**src/rtl/alu_op_dispatch.sv**
```systemverilog
`default_nettype none
// ============================================================================
//  Module      : alu_op_dispatch
//  Description : Execute-stage front end. Accepts one ALU request per
//                handshake, decodes the opcode into a one-hot unit-issue
//                strobe, registers the operands for the issued unit, and
//                stalls upstream while the multi-cycle mult/div unit works.
//                Flags illegal opcodes and mult/div timeouts.
//  Revision    : 1.0 - initial release
// ============================================================================
module alu_op_dispatch #(
  parameter int WIDTH      = 32,
  parameter int MD_TIMEOUT = 64,
  parameter int CNT_W      = 7
) (
  input  logic             clock,
  input  logic             reset,
  input  logic             in_valid,
  output logic             in_ready,
  input  logic [4:0]       in_opcode,
  input  logic [WIDTH-1:0] in_a,
  input  logic [WIDTH-1:0] in_b,
  input  logic [4:0]       in_shamt,
  output logic [WIDTH-1:0] op_a,
  output logic [WIDTH-1:0] op_b,
  output logic [4:0]       op_shamt,
  output logic             op_sel,
  output logic             issue_arith,
  output logic             issue_logic,
  output logic             issue_shift,
  output logic             issue_md,
  input  logic             md_done,
  output logic             md_busy,
  output logic             err_illegal,
  output logic             err_timeout
);

  typedef enum logic [0:0] {
    S_IDLE    = 1'b0,
    S_MD_WAIT = 1'b1
  } state_t;

  localparam logic [CNT_W-1:0] C_CNT_LAST = CNT_W'(MD_TIMEOUT - 1);
  localparam logic [CNT_W-1:0] C_CNT_MAX  = {CNT_W{1'b1}};

  state_t             state_q, state_d;
  logic [CNT_W-1:0]   cnt_q, cnt_d;
  logic [WIDTH-1:0]   op_a_q, op_a_d;
  logic [WIDTH-1:0]   op_b_q, op_b_d;
  logic [4:0]         op_shamt_q, op_shamt_d;
  logic               op_sel_q, op_sel_d;
  logic               issue_arith_q, issue_arith_d;
  logic               issue_logic_q, issue_logic_d;
  logic               issue_shift_q, issue_shift_d;
  logic               issue_md_q, issue_md_d;
  logic               err_illegal_q, err_illegal_d;
  logic               err_timeout_q, err_timeout_d;
  logic               accept;

  assign in_ready = (state_q == S_IDLE);
  assign accept   = in_valid && in_ready;

  // Next-state decode: accept/issue in IDLE, wait for md_done or timeout in MD_WAIT.
  always_comb begin
    state_d       = state_q;
    cnt_d         = cnt_q;
    op_a_d        = op_a_q;
    op_b_d        = op_b_q;
    op_shamt_d    = op_shamt_q;
    op_sel_d      = op_sel_q;
    issue_arith_d = 1'b0;
    issue_logic_d = 1'b0;
    issue_shift_d = 1'b0;
    issue_md_d    = 1'b0;
    err_illegal_d = 1'b0;
    err_timeout_d = 1'b0;

    case (state_q)
      S_IDLE: begin
        if (accept) begin
          // Operands are captured even for illegal opcodes.
          op_a_d     = in_a;
          op_b_d     = in_b;
          op_shamt_d = in_shamt;
          op_sel_d   = in_opcode[0];
          if (in_opcode[4:3] != 2'b00) begin
            err_illegal_d = 1'b1;
          end else begin
            case (in_opcode[2:1])
              2'b00:   issue_arith_d = 1'b1;
              2'b01:   issue_logic_d = 1'b1;
              2'b10:   issue_shift_d = 1'b1;
              default: begin
                issue_md_d = 1'b1;
                state_d    = S_MD_WAIT;
                cnt_d      = '0;
              end
            endcase
          end
        end
      end
      S_MD_WAIT: begin
        // Saturating increment so the counter can never wrap back into range.
        cnt_d = (cnt_q == C_CNT_MAX) ? cnt_q : cnt_q + 1'b1;
        // md_done is ignored during the issue cycle; completion beats timeout.
        if (md_done && !issue_md_q) begin
          state_d = S_IDLE;
          cnt_d   = '0;
        end else if (cnt_q == C_CNT_LAST) begin
          state_d       = S_IDLE;
          cnt_d         = '0;
          err_timeout_d = 1'b1;
        end
      end
      default: begin
        state_d = S_IDLE;
        cnt_d   = '0;
      end
    endcase
  end

  // State, operand and strobe registers; async reset clears everything at once.
  always_ff @(posedge clock or posedge reset) begin
    if (reset) begin
      state_q       <= S_IDLE;
      cnt_q         <= '0;
      op_a_q        <= '0;
      op_b_q        <= '0;
      op_shamt_q    <= '0;
      op_sel_q      <= 1'b0;
      issue_arith_q <= 1'b0;
      issue_logic_q <= 1'b0;
      issue_shift_q <= 1'b0;
      issue_md_q    <= 1'b0;
      err_illegal_q <= 1'b0;
      err_timeout_q <= 1'b0;
    end else begin
      state_q       <= state_d;
      cnt_q         <= cnt_d;
      op_a_q        <= op_a_d;
      op_b_q        <= op_b_d;
      op_shamt_q    <= op_shamt_d;
      op_sel_q      <= op_sel_d;
      issue_arith_q <= issue_arith_d;
      issue_logic_q <= issue_logic_d;
      issue_shift_q <= issue_shift_d;
      issue_md_q    <= issue_md_d;
      err_illegal_q <= err_illegal_d;
      err_timeout_q <= err_timeout_d;
    end
  end

  assign op_a        = op_a_q;
  assign op_b        = op_b_q;
  assign op_shamt    = op_shamt_q;
  assign op_sel      = op_sel_q;
  assign issue_arith = issue_arith_q;
  assign issue_logic = issue_logic_q;
  assign issue_shift = issue_shift_q;
  assign issue_md    = issue_md_q;
  assign err_illegal = err_illegal_q;
  assign err_timeout = err_timeout_q;
  assign md_busy     = (state_q == S_MD_WAIT);

endmodule
`default_nettype wire

```
**config.mk**
```make
export PLATFORM = ihp-sg13g2
export DESIGN_NAME = alu_op_dispatch
export DESIGN_NICKNAME = d
export VERILOG_FILES = /design/src/rtl/alu_op_dispatch.sv
export SDC_FILE = /design/constraint.sdc
export NUM_CORES = 1
export LEC_CHECK = 0
export BUFFER_PORTS_ARGS = -buffer_cell sg13g2_buf_1
export CAP_MARGIN = 20
export CORE_MARGIN = 20
export CORE_UTILIZATION = 48
export CTS_CLUSTER_DIAMETER = 150
export DETAILED_ROUTE_END_ITERATION = 8
export GPL_TIMING_DRIVEN = 0
export PLACE_DENSITY = 0.81
export SYNTH_ARGS = -nofsm -noshare
export SYNTH_HDL_FRONTEND = slang
export SYNTH_SLANG_ARGS = --single-unit
```
**constraint.sdc**
```tcl
create_clock -name clock -period 2 [get_ports clock]
set_input_delay 0.1 -clock clock [delete_from_list [all_inputs] [get_ports clock]]
set_output_delay 0.1 -clock clock [all_outputs]
set_load 0.01 [all_outputs]
```
## After elaboration in Yosys (flattened, before gate mapping)

Index checks and enable logic that the tools add are counted.

| cells by class | value |
|---|---|
| add/subtract/negate cells | 1 |
| bitwise logic cells | 1 |
| reduce and logical (&&, ||, !) cells | 8 |
| magnitude comparators | 0 |
| divide/modulo/power cells | 0 |
| eq/ne operators | 8 |
| shifts and indexed selects | 0 |
| multiplexer cells | 32 |
| multipliers | 0 |

Operators with widths:

| operator | count |
|---|---|
| $mux 7 | 6 |
| $mux 1 | 24 |
| $pmux 7 s2 | 1 |
| $add 7x1->7 const B | 1 |
| $eq 7x6->1 const B | 1 |
| $eq 7x7->1 const B | 1 |
| $ne 2x2->1 const B | 2 |
| $ne 4x2->1 const B | 1 |
| $reduce_and 4->1 | 1 |
| $reduce_or 3->1 | 1 |
| $eq 2x1->1 const B | 1 |
| $eq 2x2->1 const B | 1 |
| $logic_and 1x1->1 | 2 |
| $logic_not 2->1 | 1 |
| $ne 2x1->1 const B | 1 |
| $pmux 1 s2 | 1 |
| $reduce_and 2->1 | 1 |
| $reduce_bool 2->1 | 1 |
| $logic_not 1->1 | 1 |
| $not 1->1 | 1 |

| storage, ports and cells | value |
|---|---|
| logic and storage cells | 62 |
| latch bits | 0 |
| memory bits (read-only) | 0 |
| bits in registers | 84 |
| memory bits (writable) | 0 |
| memories kept | 0 |

## Depth between registers and ports, before layout

Gate-level depths: netlist (run 1).

| logic depth | value |
|---|---|
| depth in word-level cells | 6 |
| mapped depth | 5 |

## Least setup slack after synthesis (run 1)

OpenSTA, ideal clock, no wires.

| timing | value |
|---|---|
| path type | reg-to-reg |
| from | reg cnt_q[0] |
| to | reg cnt_q[1] |
| arrival time | 0.654 ns |
| period minus slack after synthesis | 0.776 ns |
| stages on the path, launching flop included | 5 |
| data required time | 1.878 ns |
| setup slack | 1.224 ns |
| cell sequence | dfrbpq_1 > nand4_1 > o21ai_1 > nand2_1 > a21oi_2 |

| between the ends | value |
|---|---|
| word-level cells in the longest chain between the ends | 5 |

RTL lines:

| element | RTL line | text |
|---|---|---|
| start: declaration | 47 | `logic [CNT_W-1:0] cnt_q, cnt_d;` |
| start signal: assignment | 139 | `cnt_q <= cnt_d;` |
| $add 7x1->7 | 104 | `cnt_d = (cnt_q == C_CNT_MAX) ? cnt_q : cnt_q + 1'b1;` |
| $mux 7 | 104 |  |
| $mux 7 | 109 | `end else if (cnt_q == C_CNT_LAST) begin` |
| $mux 7 | 106 | `if (md_done && !issue_md_q) begin` |
| $pmux 7 s2 | 78 | `case (state_q)` |

Parallel ways exist; a longest one is shown, timed or not. The select of a mux whose other input is x is not followed.
A chain may end at the register's enable or synchronous reset.

## Worst setup path after layout (run 1)

| timing | value |
|---|---|
| from | reg state_q, in the netlist md_busy |
| to | reg issue_logic_q, in the netlist issue_logic |

| between the ends | value |
|---|---|
| word-level cells in the longest chain between the ends | 4 |

RTL lines:

| element | RTL line | text |
|---|---|---|
| start: declaration | 46 | `state_t state_q, state_d;` |
| start signal: assignment | 138 | `state_q <= state_d;` |
| $not 1->1 | -- |  |
| $logic_and 1x1->1 | 61 | `assign accept = in_valid && in_ready;` |
| $mux 1 | 80 | `if (accept) begin` |
| $mux 1 * | 78 |  |
| net issue_logic_d | 53 | `logic issue_logic_q, issue_logic_d;` |
| end signal: assignment | 145 | `issue_logic_q <= issue_logic_d;` |
| end: declaration | 53 |  |

The timed path passes the listed nets; every way through them passes the cells marked *.

==> results of run 1 <==
layout by cell type, fill, tap and decap left out, types with 2 or more instances in the layout:
cell type / synthesis / final
dfrbpq_1: 84 / 84
a21oi_1: 10 / 10
inv_1: 7 / 19
buf_8: 8 / 24
dlygate4sd3_1: 0 / 73
nor2_1: 4 / 4
mux2_1: 70 / 70
buf_4: 1 / 2
nor3_1: 3 / 3
nand3_1: 2 / 2
and2_1: 3 / 3
nand2_1: 8 / 8
o21ai_1: 5 / 5
a21o_1: 2 / 2
nand4_1: 3 / 3
buf_1: 0 / 179
through the flow:
stage          setup TNS (ns)  std cells
2_1_floorplan               0        217
3_3_place_gp           -20.51        372
3_5_place_dp                0        396
4_1_cts                     0        498
5_1_grt                     0        498
6_report                    0        498
power by group through the flow:
stage / Clock, mW / Combinational, mW / Sequential [mW]
detailed placement: 0 / 0.393 / 2.52
floorplan: 0 / 0.177 / 2.55
finish: 1.06 / 0.484 / 2.50
global route: 1.13 / 0.524 / 2.51
CTS: 1.07 / 0.482 / 2.50
global placement: 0 / 0.373 / 2.52
sequential cells by signal, summed over array words and instances (netlist names):
register,count
op_a,32
issue_md,1
op_shamt,5
cnt_q,7
err_timeout,1
err_illegal,1
issue_shift,1
issue_logic,1
issue_arith,1
md_busy,1
op_sel,1
op_b,32
worst max-delay path by stage:
| stage | endpoint | slack [ns] | cells past startpoint |
|---|---|---|---|
| floorplan | cnt_q[0] | 0.24 | 1 |
| global placement | op_b[1] | -0.26 | 2 |
| detailed placement | op_b[25] | 0.61 | 6 |
| CTS | issue_logic | 0.55 | 6 |
| global route | issue_logic | 0.44 | 6 |
| finish | issue_logic | 0.54 | 6 |
kinds of logic after synthesis:
group / count (synthesis) / share of synthesized area, %
AO/OA/AOI/OAI: 18 / 2.902
buffers and inverters: 16 / 3.980
flip-flops: 84 / 67.86
multiplexers: 70 / 20.95
AND/OR/NAND/NOR: 29 / 4.309
critical path, delay by kind of cell, from the launching register on:
kind | cells | cell delay [ns]
buffers and inverters | 3 | 0.77
DFF | 1 | 0.21
and+or+nand+nor | 3 | 0.35
area by class of cell:
cell class / instances / area (um^2)
multi-input cells: 117 / 1707
inverters: 7 / 38.10
clock buffers: 17 / 391.9
fillers: 475 / 3248
clock inverters: 12 / 65.32
repair buffers: 252 / 2491
plain buffers: 9 / 203.2
flip-flops and latches: 84 / 4115
timing repair:
action / CTS / global route
endpoints found under the hold margin: 74 / 0
setup buffers: 0 / 0
hold buffers: 73 / 0
endpoints found under the setup margin: 0 / 0
routing by layer:
metal | GRT usage [%] | wire, um | up-vias | part of all wire (%)
Metal2 | 24.15 | 8494 | 1296 | 56
Metal4 | 0 | 148 | 0 | 0.97
Metal3 | 13.72 | 6655 | 34 | 44
Metal1 | - | - | 1387 | -
Metal5 | 0 | 0 | - | 0
==> results.md, run 1 <==
* RSZ-0062 raised after global routing: no
* GRT Residual Overflow at 0
* DR WL/cell at 30.72 um
* Syn-to-layout area delta at 48.62%
* DRT iter0 DRCs at 167
* Antenna violations before repair at 0
* Clock transition at path regs at 0.03 ns
* DRC at 0
* Die width at 152.4 um
* Final ANT Viol Nets at 0
* Slew HR at 86.63%
* Dpl hpwl at 10.54 mm
* Routed wire length at 15.30 mm
* Worst R2R Setup Slack at 0.54 ns
* ANT cells at 0
* Tot Pwr at 4.045 mW
* Buffers on Ports at 155
* Start point of the critical path: md_busy
* Critical-path cell list: nor2b_2 > buf_8 > buf_1 > nand2_1 > nor3_1 > dlygate4sd3_1
* Max-fanout violation count at 1
* Hold Startpoint: in_opcode[4]
* Slowest cell delay on critical path at 0.40 ns
* 1st-pass router iterations at 4
* Tmin final at 1.455 ns
* Via count at 2717
* Crit Path Max Fanout at 8
* Placed cell areas at 7363 um^2
* CP startpoint kind: flop
* Primary FF master, synth: dfrbpq_1
* Worst Hold Endpoint: err_illegal
* Cell with the most instances after synthesis: dfrbpq_1
* P_int at 3.344 mW
* Hold Path Depth at 3
* Finished layout cell area at 9012 um^2
* Post-synth top cells: dfrbpq_1 (84), mux2_1 (70), a21oi_1 (10)
* Pleak at 289.6 nW
* CTS root buf: buf_4
* Nets@finish at 566
* Worst r2r src: md_busy
* Kind of critical path: reg2reg
* Fin crit share at 72.77%
* Worst-case clock skew at 0.004520 ns
* Synth cell types at 21
* Cell taking the most area after synthesis: dfrbpq_1
* Worst skew pair latency at 0.33 ns
* CTS Buffer Depth at 2
* TAP cells at 0
* Worst slew pin tran at 0.3354 ns
* Overall Global Routing Usage at 9.154%
* Worst r2r path cells at 6
* Ratio of cells with drive above 1 in the final layout at 5.823%
* Synth Instances at 217
* Final setup margin at 0.5446 ns
* Arr. time, crit path at 1.67 ns
* CTS tree: built
* Maximum number of pins on one net before global-route repair at 17
* Yosys warns at 1
* Failing checks: max-fanout violations
* Slowest CP cell: dlygate4sd3_1
* Final core occ at 73.51%
* Vias in the first global route at 2966
* Synthesized Nets at 295
* Sequential share of power at 61.9%
* Via/cell ratio at 5.456
* H-tree Lvls at 4
* CORE AREA at 12260 um^2
* Die area at 23220 um^2
* Reg2Reg Capture Point: issue_logic
* Hold WC Path Type: in2reg
* Post-CTS sizing at 0
* Sink Count at 84
* Fmax at 0.6871 GHz
* WHS at 0.009684 ns
* Row cnt at 29
* Crit. End Element: flop
* Fin. Hold Viols at 0
* Sw Share at 17.33%
* Gpl congestion at 0.6079
* Register area share after synthesis at 67.86%
* Max Cap Viol at 0
* Total power divided by cell area at 448.8 nW/um^2
* Ports at 156
* Worst IR drop on VDD at 11010 uV
* Share of power burned in combinational logic at 12.0%
* Top post-synthesis cells by area: dfrbpq_1 (68%), mux2_1 (21%), buf_8 (3.1%)
* Avg Inst Size Synth at 27.94 um^2
* Mapped cell area at 6064 um^2
* Final setup violation count at 0
* Share of the synthesized area in the top cell type at 67.86%
* Pins Over Slew Limit at 0
* Req. time, crit path at 2.22 ns
* First-pass GRT wire length at 23.07 mm
* Clk pwr share at 26.1%
* DP Worst Slack at 0.6090 ns
* Total net switching power at 0.7010 mW
* Initial Util at 49.46%
* Num CTS Buffers at 17
* Yosys reg bits at 84
* Status: finished with violations
* Die height at 152.4 um
Note: power is estimated with default switching activity, not from simulation.
==> run 2: changes to the inputs <==
--- a/config.mk
+++ b/config.mk
@@ -8,11 +8,11 @@
 export BUFFER_PORTS_ARGS = -buffer_cell sg13g2_buf_1
 export CAP_MARGIN = 20
 export CORE_MARGIN = 20
-export CORE_UTILIZATION = 48
+export CORE_UTILIZATION = 44
 export CTS_CLUSTER_DIAMETER = 150
 export DETAILED_ROUTE_END_ITERATION = 8
 export GPL_TIMING_DRIVEN = 0
-export PLACE_DENSITY = 0.81
+export PLACE_DENSITY = 0.78
 export SYNTH_ARGS = -nofsm -noshare
 export SYNTH_HDL_FRONTEND = slang
 export SYNTH_SLANG_ARGS = --single-unit
==> constraint.sdc (replaced) <==
create_clock -name clock -period 1.3 [get_ports clock]
set_input_delay 0.065 -clock clock [delete_from_list [all_inputs] [get_ports clock]]
set_output_delay 0.065 -clock clock [all_outputs]
set_load 0.01 [all_outputs]
==> results.md, run 2 (synthesis gave the netlist of run 1 again) <==
* Status: finished with violations
* Failing checks: max-fanout violations
* Overall Global Routing Usage at 8.432%
* Ports at 156
* Worst r2r src: md_busy
* Worst R2R Setup Slack at 0.07 ns
* GRT Residual Overflow at 0
* Worst Hold Endpoint: cnt_q[1]
* Max Cap Viol at 0
* Die area at 24770 um^2
* Crit Path Max Fanout at 8
* Most frequent cells in the layout: buf_1 (175), dfrbpq_1 (84), dlygate4sd3_1 (76)
* Hold WC Path Type: in2reg
* Clock transition at path regs at 0.03 ns
* Hold Startpoint: in_valid
* Total power divided by cell area at 686.0 nW/um^2
* WL Metal3 at 6.157 mm
* Nets@finish at 567
* Fill count at 578
* Slowest cell delay on critical path at 0.38 ns
* Reg2Reg Capture Point: issue_arith
* Die height at 157.4 um
* Worst r2r path cells at 6
* Dpl hpwl at 10.50 mm
* CORE AREA at 13280 um^2
* Die width at 157.4 um
* CTS tree: built
* Crit. End Element: flop
* Num CTS Buffers at 17
* Final core occ at 68.20%
* Fin. Hold Viols at 0
* Antenna violations before repair at 0
* Vias in the first global route at 2894
* Routed wire length at 14.91 mm
* Maximum number of pins on one net before global-route repair at 17
* RSZ-0062 raised after global routing: no
* Kind of critical path: reg2reg
* Hold Path Depth at 4
* Final ANT Viol Nets at 0
* DRT Metal2 WL at 8.405 mm
* Setup TNS Final at 0 ns
* Arr. time, crit path at 1.45 ns
* H-tree Lvls at 4
* Initial Util at 45.66%
* Tmin final at 1.228 ns
* Top delay family on crit path: buffers and inverters
* Buffers plus inverters on the worst setup path at 3
* TAP cells at 0
* ANT cells at 0
* Worst skew pair latency at 0.33 ns
* Fin crit share at 94.43%
* Syn-to-layout area delta at 49.37%
* Start point of the critical path: md_busy
* Buffers on Ports at 155
* Worst-case clock skew at 0.003415 ns
* Req. time, crit path at 1.52 ns
* CP startpoint kind: flop
* Slowest CP cell: dlygate4sd3_1
* Ratio of cells with drive above 1 in the final layout at 6.413%
* CTS root buf: buf_4
* Metal4 WL at 349 um
* Final setup violation count at 0
* DRC at 0
* Slew HR at 90.44%
* Pins Over Slew Limit at 0
* Placed instance count at 394
* DRT iter0 DRCs at 98
* Worst slew pin tran at 0.2398 ns
* Worst IR drop on VDD at 7440 uV
* Row cnt at 30
* Gpl congestion at 0.5491
* Finished layout cell area at 9057 um^2
* Leading cell type in the layout, fill and taps excluded: buf_1
* First-pass GRT wire length at 22.33 mm
* Fin cells at 499
* Via/cell ratio at 5.449
* Critical-path cell list: nor2b_2 > buf_8 > buf_4 > nand2_1 > nor3_1 > dlygate4sd3_1
* Max-fanout violation count at 1
* DR WL/cell at 29.88 um
* Sink Count at 84
* Pleak at 348.7 nW
* Fmax at 0.8146 GHz
* Placed cell areas at 7350 um^2
* 1st-pass router iterations at 4
* CTS Buffer Depth at 2
* Via count at 2719
[run 2: cell type report]
cell class | count | area [um^2] | share of cell area, %
clock inverter | 12 | 65.32 | 0.7212
multi-input combinational | 117 | 1707 | 18.85
inverter | 7 | 39.92 | 0.4407
clock buffer | 17 | 391.9 | 4.327
buffer | 9 | 203.2 | 2.244
timing repair buffer | 253 | 2535 | 27.98
sequential | 84 | 4115 | 45.43
[run 2: metal layers]
layer	vias up	share of wire [%]	GRT usage, %
Metal5	-	0	0
Metal3	45	41	12.18
Metal2	1282	56	22.66
Metal1	1392	-	-
Metal4	0	2.3	0.1500
[run 2: worst min-delay path, stage by stage]
cell and delay [ns]:
buf_1 0.06, nand4_1 0.05, nand2_2 0.12, a21oi_2 0.07
[run 2: worst max-delay path by stage]
stage,end,slack [ns],cells past startpoint
5_1_grt,issue_arith,0.04,6
2_1_floorplan,cnt_q[0],0.30,1
6_report,issue_arith,0.07,6
3_3_place_gp,op_a[5],-0.03,2
3_5_place_dp,op_sel,-0.14,6
4_1_cts,issue_arith,0.007,6
[run 2: per-stage QoR]
| stage | setup WS [ns] | power [mW] | hold WS [ns] |
|---|---|---|---|
| after floorplan | 0.2952 | 4.192 | 0.1229 |
| after global placement | -0.02787 | 4.446 | 0.2525 |
| after detailed placement | -0.1363 | 4.480 | 0.2552 |
| after CTS | 0.007351 | 6.251 | 0.07944 |
| after global routing | 0.03655 | 6.416 | 0.08183 |
| final | 0.07237 | 6.213 | 0.09358 |
[run 2: repair_timing]
action	in CTS	in global routing
hold buffers	76	0
setup buffers	0	0
resized for setup	1	2
setup endpoints to repair	48	23
hold endpoints to repair	76	0
[run 2: power breakdown]
group          switching, mW  internal [mW]
Sequential            0.0942           3.76
Clock                  0.662          0.955
Combinational          0.308          0.436
==> run 3: changes to the inputs <==
--- a/config.mk
+++ b/config.mk
@@ -12,7 +12,7 @@
 export CTS_CLUSTER_DIAMETER = 150
 export DETAILED_ROUTE_END_ITERATION = 8
 export GPL_TIMING_DRIVEN = 0
-export PLACE_DENSITY = 0.78
+export PLACE_DENSITY = 0.82
 export SYNTH_ARGS = -nofsm -noshare
 export SYNTH_HDL_FRONTEND = slang
 export SYNTH_SLANG_ARGS = --single-unit
==> results.md, run 3 (synthesis gave the netlist of run 1 again) <==
* Hold WC Path Type: in2reg
* CORE AREA at 13280 um^2
* Total net switching power at 1.090 mW
* Arr. time, crit path at 1.45 ns
* Worst slew pin tran at 0.2706 ns
* Most frequent cells in the layout: buf_1 (177), dfrbpq_1 (84), dlygate4sd3_1 (78)
* DR WL/cell at 30.54 um
* Fill count at 540
* Dpl hpwl at 10.63 mm
* Tot Pwr at 6.240 mW
* Maximum number of pins on one net before global-route repair at 17
* Start point of the critical path: md_busy
* Worst-case clock skew at 0.001570 ns
* RSZ-0062 raised after global routing: no
* First-pass GRT wire length at 22.41 mm
* TAP cells at 0
* Final core occ at 68.57%
* Sequential share of power at 61.7%
* Die height at 157.4 um
* Req. time, crit path at 1.51 ns
* Sink Count at 84
* Via/cell ratio at 5.357
* Metal4 GRT Util at 0.1500%
* Worst r2r src: md_busy
* Max Cap Viol at 0
* P_int at 5.150 mW
* CTS Buffer Depth at 2
* Fin. Hold Viols at 0
* Gr busiest metal: Metal2
* Tmin final at 1.237 ns
* Vias in the first global route at 2900
* Max-fanout violation count at 1
* GRT Residual Overflow at 0
* Metal3 Use GR at 12.25%
* Failing checks: max-fanout violations
* ANT cells at 0
* Routed wire length at 15.33 mm
* Clock transition at path regs at 0.04 ns
* Status: finished with violations
* Ratio of cells with drive above 1 in the final layout at 6.574%
* Via count at 2689
* Initial Util at 45.66%
* Overall Global Routing Usage at 8.530%
* Fin crit share at 95.14%
* CP startpoint kind: flop
* Syn-to-layout area delta at 50.18%
* Sw Share at 17.47%
* Clk pwr share at 26.3%
* Leading cell type in the layout, fill and taps excluded: buf_1
* H-tree Lvls at 4
* CTS tree: built
* Ports at 156
* Fmax at 0.8085 GHz
* Crit. End Element: flop
* Pins Over Slew Limit at 0
* GR Metal2 Demand/Resource at 23.02%
* Setup TNS Final at 0 ns
* Die width at 157.4 um
* Final ANT Viol Nets at 0
* Crit Path Max Fanout at 8
* Final setup violation count at 0
* Slew HR at 89.21%
* Hold Startpoint: md_done
* Die area at 24770 um^2
* Total power divided by cell area at 685.3 nW/um^2
* Share of power burned in combinational logic at 12.0%
* Nets@finish at 570
* CTS root buf: buf_4
* Antenna violations before repair at 0
* WHS at 0.03025 ns
* DRC at 0
* Row cnt at 30
* Worst skew pair latency at 0.33 ns
* Num CTS Buffers at 17
* 1st-pass router iterations at 4
* DRT iter0 DRCs at 117
* Gpl congestion at 0.5743
* Kind of critical path: reg2reg
* Pleak at 353.6 nW
* Worst IR drop on VDD at 8081 uV
* Buffers on Ports at 155
run 3: final timing paths:
kind,to,slack (ns),cells after the start
hold reg to reg,cnt_q[6],0.30,2
setup / recovery,issue_shift,0.06,6
max in group asynchronous,cnt_q[3],0.64,5
min in group asynchronous,op_a[23],0.09,3
hold / removal,err_timeout,0.03,4
setup reg to reg,issue_shift,0.06,6
run 3: repair_timing:
action / CTS / global route
endpoints found under the setup margin: 40 / 14
gates resized for setup: 1 / 3
gates cloned: 0 / 0
setup buffers: 0 / 0
hold endpoints to repair: 75 / 0
hold buffers: 78 / 0
run 3: area by class of cell:
class / instances / area [um^2] / area share (%)
Multi-Input combinational cell: 117 / 1718 / 18.87
Buffer: 9 / 203.2 / 2.232
Clock inverter: 12 / 65.32 / 0.7173
Inverter: 7 / 39.92 / 0.4383
Timing Repair Buffer: 256 / 2573 / 28.25
Clock buffer: 17 / 391.9 / 4.304
Sequential cell: 84 / 4115 / 45.19
run 3: metal layers:
layer / wire (um) / share of wire (%)
Metal2: 8808 / 57
Metal3: 6209 / 40
Metal4: 315 / 2.1
Metal5: 0 / 0
run 3: worst max-delay path, cell delays in order (launching register included):
cell and delay, ns:
dfrbpq_1 0.22, nor2b_2 0.07, buf_8 0.09, buf_4 0.14, nand2_2 0.09, nor3_2 0.10, dlygate4sd3_1 0.40
run 3: through the flow:
step / worst slack (ns) / instances / cell area (um^2)
after detailed placement: -0.1145 / 395 / 7357
after floorplan: 0.2952 / 217 / 6066
after global routing: 0.006698 / 502 / 9106
final: 0.06319 / 502 / 9106
after CTS: 0.007504 / 502 / 9090
after global placement: -0.03411 / 372 / 7190
run 3: power by group through the flow:
stage | Combinational (mW) | Clock (mW) | Sequential [mW]
floorplan | 0.272 | 0 | 3.92
global placement | 0.574 | 0 | 3.87
detailed placement | 0.602 | 0 | 3.88
CTS | 0.743 | 1.68 | 3.85
global route | 0.805 | 1.77 | 3.87
finish | 0.747 | 1.64 | 3.85
